$ cat config.mk
export PLATFORM = asap7
export DESIGN_NAME = vec_lane_map
export DESIGN_NICKNAME = d
export VERILOG_FILES = /design/src/rtl/vec_lane_map.sv
export SDC_FILE = /design/constraint.sdc
export NUM_CORES = 2
export LEC_CHECK = 0
export ABC_AREA = 1
export BUFFER_PORTS_ARGS = -buffer_cell BUFx4_ASAP7_75t_R
export CORE_ASPECT_RATIO = 0.8
export CORE_MARGIN = 1
export CORE_UTILIZATION = 40
export CORNER = BC
export DETAILED_ROUTE_END_ITERATION = 10
export MAX_ROUTING_LAYER = M5
export SYNTH_ARGS = -nofsm -noshare
export SYNTH_HDL_FRONTEND = slang
export SYNTH_SLANG_ARGS = --single-unit
$ cat constraint.sdc
# times in ps, capacitances in fF
create_clock -name clk -period 4130 [get_ports clk]
set_input_delay 619.5 -clock clk [delete_from_list [all_inputs] [get_ports clk]]
set_output_delay 619.5 -clock clk [all_outputs]
set_load 0.5 [all_outputs]
$ cat src/rtl/vec_lane_map.sv
// vec_lane_map: applies a scalar byte op to one selected byte of every element, LANES elements per beat.
// Define VEC_LANE_MAP_SAT_EN to saturate add at 0xFF and clamp sub at 0x00.
module vec_lane_map #(
    parameter int ELEMS = 16,
    parameter int EW = 64,
    parameter int LANES = 4,
    localparam int SW = (EW > 8) ? $clog2(EW / 8) : 1
) (
    input  logic                clk,
    input  logic                rst,
    input  logic                in_valid,
    output logic                in_ready,
    input  logic [ELEMS*EW-1:0] in_vec,
    input  logic [31:0]         in_scalar,
    input  logic [SW-1:0]       in_sel,
    input  logic [1:0]          in_op,
    output logic                out_valid,
    input  logic                out_ready,
    output logic [ELEMS*8-1:0]  out_res,
    output logic                busy
);
    localparam int BEATS = ELEMS / LANES;
    localparam int CW = (BEATS > 1) ? $clog2(BEATS) : 1;
    typedef enum logic [1:0] {IDLE, RUN, DONE} state_t;
    state_t state, state_n;
    logic [ELEMS*EW-1:0] vec_q;
    logic [7:0] scalar_q;
    logic [SW-1:0] sel_q;
    logic [1:0] op_q;
    logic [CW-1:0] beat;
    logic [ELEMS*8-1:0] res_q;
    logic [7:0] lane_res [LANES];
    logic accept, last, unused_scalar;

    assign accept = in_valid && in_ready;
    assign last = beat == CW'(BEATS - 1);
    assign out_res = res_q;
    assign unused_scalar = ^in_scalar[31:8];

    function automatic logic [7:0] apply(input logic [7:0] s, input logic [7:0] e, input logic [1:0] op);
        logic [7:0] sum, dif;
        sum = s + e;
        dif = s - e;
`ifdef VEC_LANE_MAP_SAT_EN
        if (op == 2'd0 && sum < s) return 8'hFF;
        if (op == 2'd1 && s < e) return 8'h00;
`endif
        return op == 2'd0 ? sum : op == 2'd1 ? dif : op == 2'd2 ? s ^ e : (s > e ? s : e);
    endfunction

    always_ff @(posedge clk or posedge rst)
        if (rst) state <= IDLE;
        else state <= state_n;

    always_comb begin
        state_n = state == IDLE ? (in_valid ? RUN : IDLE) :
                  state == RUN  ? (last ? DONE : RUN) :
                  (out_ready ? IDLE : DONE);
    end

    always_comb begin
        in_ready = state == IDLE;
        busy = state != IDLE;
        out_valid = state == DONE;
    end

    // element index for lane l of the current beat; element 0 sits in the MSB slice
    always_comb begin
        for (int l = 0; l < LANES; l++)
            lane_res[l] = apply(scalar_q, vec_q[(ELEMS - 1 - (int'(beat) * LANES + l)) * EW + int'(sel_q) * 8 +: 8], op_q);
    end

    always_ff @(posedge clk or posedge rst)
        if (rst) begin
            vec_q <= '0;
            scalar_q <= '0;
            sel_q <= '0;
            op_q <= '0;
            res_q <= '0;
            beat <= '0;
        end else if (accept) begin
            vec_q <= in_vec;
            scalar_q <= in_scalar[7:0];
            sel_q <= in_sel;
            op_q <= in_op;
            res_q <= '0;
            beat <= '0;
        end else if (state == RUN) begin
            for (int l = 0; l < LANES; l++)
                res_q[(ELEMS - 1 - (int'(beat) * LANES + l)) * 8 +: 8] <= lane_res[l];
            beat <= beat + CW'(1);
        end
endmodule

== After elaboration in Yosys (flattened, before gate mapping) ==
Cells that the tools add are included.
Widths: inputs -> output; s select.

* $add $sub $neg: 24
* Multiply operators: 0
* Divide/modulo/power cells: 0
* $lt $le $gt $ge: 4
* Equal/unequal tests: 5
* Shift-type cells: 12
* Muxes and demuxes: 29
* Bitwise logic cells: 4
* Reduce and logical (&&, ||, !) cells: 5

{| class="wikitable"
|+ Operator list
! operator !! count
|-
| $shiftx 1024x32->8 || 4
|-
| $bwmux 128 || 4
|-
| $shift 8x33->128 const A || 4
|-
| $shiftx 8x33->128 || 4
|-
| $mux 128 || 2
|-
| $mux 8 || 16
|-
| $neg 9->33 || 2
|-
| $neg 32->33 || 1
|-
| $neg 8->33 || 1
|-
| $add 32x7->32 || 1
|-
| $add 8x8->8 || 4
|-
| $gt 8x8->1 || 4
|-
| $sub 8x8->8 || 4
|-
| $xor 8x8->8 || 4
|-
| $sub 5x29->29 const A || 1
|-
| $add 12x7->13 || 2
|-
| $add 11x7->12 || 1
|-
| $mux 2 || 6
|-
| $sub 4x5->6 const A || 2
|-
| $add 4x2->5 const B || 2
|-
| $eq 2x2->1 const B || 3
|-
| $add 4x1->5 const B || 1
|-
| $sub 4x4->5 const A || 1
|-
| $eq 2x1->1 const B || 2
|-
| 5 further kinds || 7
|}

* Register bits: 1,169
* Latch bits: 0
* Memory bits (writable): 0
* Bits in read-only memories: 0
* Input bits: 1,065
* Output and inout bits: 131
* Logic and storage cells: 90
* Memories kept: 0

== Longest topological paths before layout ==
* Word-level depth: 15
* Gate-level depth with buffers: 26
* Gate-level depth less buffers: 22

== Worst setup path before layout ==
Ideal clock, no wire load.

* Kind: input to register
* Start: in in_valid
* End: reg scalar_q[1]
* Setup time: 5.4 ps
* Data arrival time: 759.5 ps
* Required time: 4,124.6 ps
* Path slack: 3,365.1 ps
* Stages on the path: 7
* Path buffers: 4
* Cell sequence: AND3x1 BUFx2 BUFx2 BUFx2 BUFx2 NOR2x1 AO21x1

* Cells in the longest elaborated chain, start to end: 1

{| class="wikitable"
|+ Ends and longest elaborated chain
! item !! line !! source
|-
| start: declaration || 11 || <nowiki>input logic in_valid,</nowiki>
|-
| $logic_and 1x1->1 || 35 || <nowiki>assign accept = in_valid && in_ready;</nowiki>
|-
| end signal: assignment || 83 || <nowiki>scalar_q <= in_scalar[7:0];</nowiki>
|-
| end: declaration || 27 || <nowiki>logic [7:0] scalar_q;</nowiki>
|}

Every way passes these cells.
A chain may end at the register's enable or synchronous reset.

== Worst setup path after layout ==
* Start: in in_valid
* End: reg vec_q[589]

* Cells in the longest elaborated chain, start to end: 1

{| class="wikitable"
|+ Ends and longest elaborated chain
! item !! line !! source
|-
| $logic_and 1x1->1 || 35 ||
|-
| end signal: assignment || 82 || <nowiki>vec_q <= in_vec;</nowiki>
|-
| end: declaration || 26 || <nowiki>logic [ELEMS*EW-1:0] vec_q;</nowiki>
|}

Every way passes these cells.

==> out/summary.txt <==
Resized Gates After CTS - 0
Critical Path RT - 4192 ps
Slew Limit Fails - 103
io pins - 1196
Avg Vias per Cell - 7.57
Max FO, Critical Path - 94
ant diodes - 0
M3 wire length - 13.1 mm
clk_skew - 11.8 ps
DP Cell Count - 9162
failing checks - slew limit
H-Tree Depth - 2
status - finished with violations
vias - 70300
core area - 0.00240 sq mm
Worst Hold End - out_res[120]$_DFFE_PP0P_
Reg2Reg Depth - 20
Starting Density - 40.3%
Reg clk slew, reported paths - 15 ps
Setup TNS - 0 ps
max-cap viol count - 0
FF-to-FF setup slack - 3377 ps
worst path buffer plus inverter count - 6
port buffer count - 1171
hold_buf cts - 0
DR WL/cell - 3.30 um
pin count of the biggest net entering global routing - 142
Worst-Skew Late Latency - 86 ps
Post-Layout Cell Count - 9277
crit-path most repeated cell - BUFx6f
synthesis warning total - 1
die extent in x - 57.0 um
share of layout cells above drive strength 1 - 20.6%
root buf cell - BUFx16f
Syn Inst Count - 6743
Crit Reg-Reg Endpoint - out_res[15]$_DFFE_PP0P_
total track usage - 17.7%
sequential-to-total area share from yosys stat - 45.7%
crit start category - primary input
CTS Sinks - 1169
Die Footprint - 0.00262 sq mm
M2 Routed Length - 11.4 mm
Top Family by Delay on Critical Path - buffers and inverters
CTS Buf Count - 60
vias in the first global route - 61100
most common cell after layout, fill and taps aside - NOR2x1
placer congestion estimate - 0.652
register bit total from synthesis - 1169
Antenna Nets Post-Route - 0
hpwl dp - 22.5 mm
Tightest Pin Transition - 355 ps
FF-to-FF Start - sel_q[0]$_DFFE_PP0P_
area added between synthesis and finish - 18.7%
Crit Path Class - primary input to flop
fmax - 0.980 GHz
Cell Rows - 162
slew margin rel. - -11.0%
LEAKAGE - 543 nW
Fin. Hold Viols - 0
WP data arrival - 1082 ps
first-pass GRT wire length - 42.6 mm
height of the chip - 46.0 um
CP peak stage delay - 58 ps
initial DRC count - 1789
Setup crit end kind - flop
Avg Cell Area, Syn - 0.144 sq um
DRC viols - 0
DRT Pass-1 Iters - 4
Max IR drop VDD - 1290 uV
M4 wire len - 4.09 mm
Total Nets Final - 9832
PwrDens - 2790 mW/mm^2
crit-path cells - BUFx4 -> AND3x4 -> BUFx6f -> BUFx16f -> BUFx6f -> BUFx16f -> BUFx6f -> NOR2x1 -> AO21x1
commonest cells after routing, fill and taps aside - 1545 x NOR2x1, 1268 x AO21x1, 1171 x BUFx4, 1169 x DFFASRHQNx1, 1169 x TIEHIx1
Final setup violation count - 0
CTS tree - built
hold wc startpoint - out_res[120]$_DFFE_PP0P_
Hold Path Class - flop to flop
crit path time final - 1020 ps
drt total wl - 30.6 mm
Worst Hold Depth - 1
gr ovfl total - 0
Tot Pwr - 3.21 mW
post-synth cell types - 42
maximum root-to-sink buffer count - 3
Setup Buffers After CTS - 0
slowest CP cell - BUFx6f
RSZ-0062 raised after global routing - false
fin crit share - 24.7%
top sig layer - M5
synthesized area - 969 sq um
## power by group
group / internal [mW] / switching, mW / total (mW)
Combinational: 0.824 / 1.11 / 1.94
Clock: 0.226 / 0.160 / 0.386
Sequential: 0.713 / 0.173 / 0.886
Total: 1.76 / 1.45 / 3.21
## routing by layer
metal	GRT usage, %	up-vias
M1	-	24800
M2	31.9	40000
M3	24.2	4584
M4	6.48	938
M5	5.05	0
M6	-	0
M7	-	-
## how the worst max path moves through the flow
stage / from / to / slack, ps / cells past startpoint
floorplan: rst / beat[0]$_DFFE_PP0P_ / 1246 / 1
global placement: in_valid / vec_q[74]$_DFFE_PP0P_ / 3060 / 8
detailed placement: in_valid / vec_q[98]$_DFFE_PP0P_ / 3049 / 8
CTS: in_valid / vec_q[562]$_DFFE_PP0P_ / 3146 / 8
global route: in_valid / vec_q[66]$_DFFE_PP0P_ / 3134 / 9
finish: in_valid / vec_q[589]$_DFFE_PP0P_ / 3110 / 9
## flip-flops by register name (all words and copies together), names as in the netlist
name,flops
vec_q,1024
state,2
beat,2
op_q,2
sel_q,3
out_res,128
scalar_q,8
## synth_stat cells
master	instances	area, sq um
AOI22x1	11	1.60
AO21x1	1268	111
INVx3	2	0.146
AOI221x1	2	0.408
TIEHIx1	1	0.0437
OA21x2	131	13.4
AO22x1	5	0.656
NOR3x1	13	2.08
INVx1	372	16.3
AND2x2	122	10.7
NOR2x1	1546	135
NOR2x2	19	2.77
NAND2x2	25	3.65
INVx8	2	0.292
AOI211x1	71	12.4
BUFx4	2	0.204
NAND3x1	25	4.01
NOR3x2	1	0.292
OA211x2	3	0.350
BUFx2	302	22.0
OAI21x1	546	63.7
NAND2x1	386	33.8
AOI21x1	341	39.8
OR2x2	56	4.90
XOR2x1	1	0.175
AO32x1	3	0.350
AND2x4	1	0.146
OR4x1	1	0.102
DFFASRHQNx1	1169	443
MAJx2	15	1.97
OAI22x1	17	2.48
FAx1	24	4.90
AND3x1	17	1.49
XOR2x2	47	7.54
XNOR2x2	1	0.160
BUFx12f	30	7.87
BUFx3	53	4.64
INVx2	6	0.350
AO21x2	2	0.204
BUFx5	1	0.117
BUFx6f	60	8.75
BUFx4f	43	5.02
## cell families after synthesis
kind of cell,share of synthesized area [%]
compound gates,25.4
xor+xnor,0.813
fa+ha+maj,0.709
buf+inv,6.78
flops,45.7
other cells,0.00451
simple gates,20.6
## per-stage QoR
stage / instance area, sq um / hold WS [ps] / util [%] / setup slack [ps]
after CTS: 1150 / 40.2 / 47.7 / 3146
after global routing: 1150 / 41.5 / 47.8 / 3134
after global placement: 1120 / 39.6 / 46.4 / 3060
final: 1150 / 40.7 / 47.8 / 3110
after floorplan: 1020 / 38.1 / - / 1246
after detailed placement: 1120 / 39.2 / 46.4 / 3049
## cell type report
class                   count  area (sq um)
fillers                 12200          1250
repair buffers           1261           131
tie cells                1169          51.1
multi-input cells        4700           460
clock buffers              88          30.8
flip-flops and latches   1169           443
inverters                 382          17.2
clock inverters            20          2.03
well taps                 488          14.2
(Power assumes the default switching activity.)
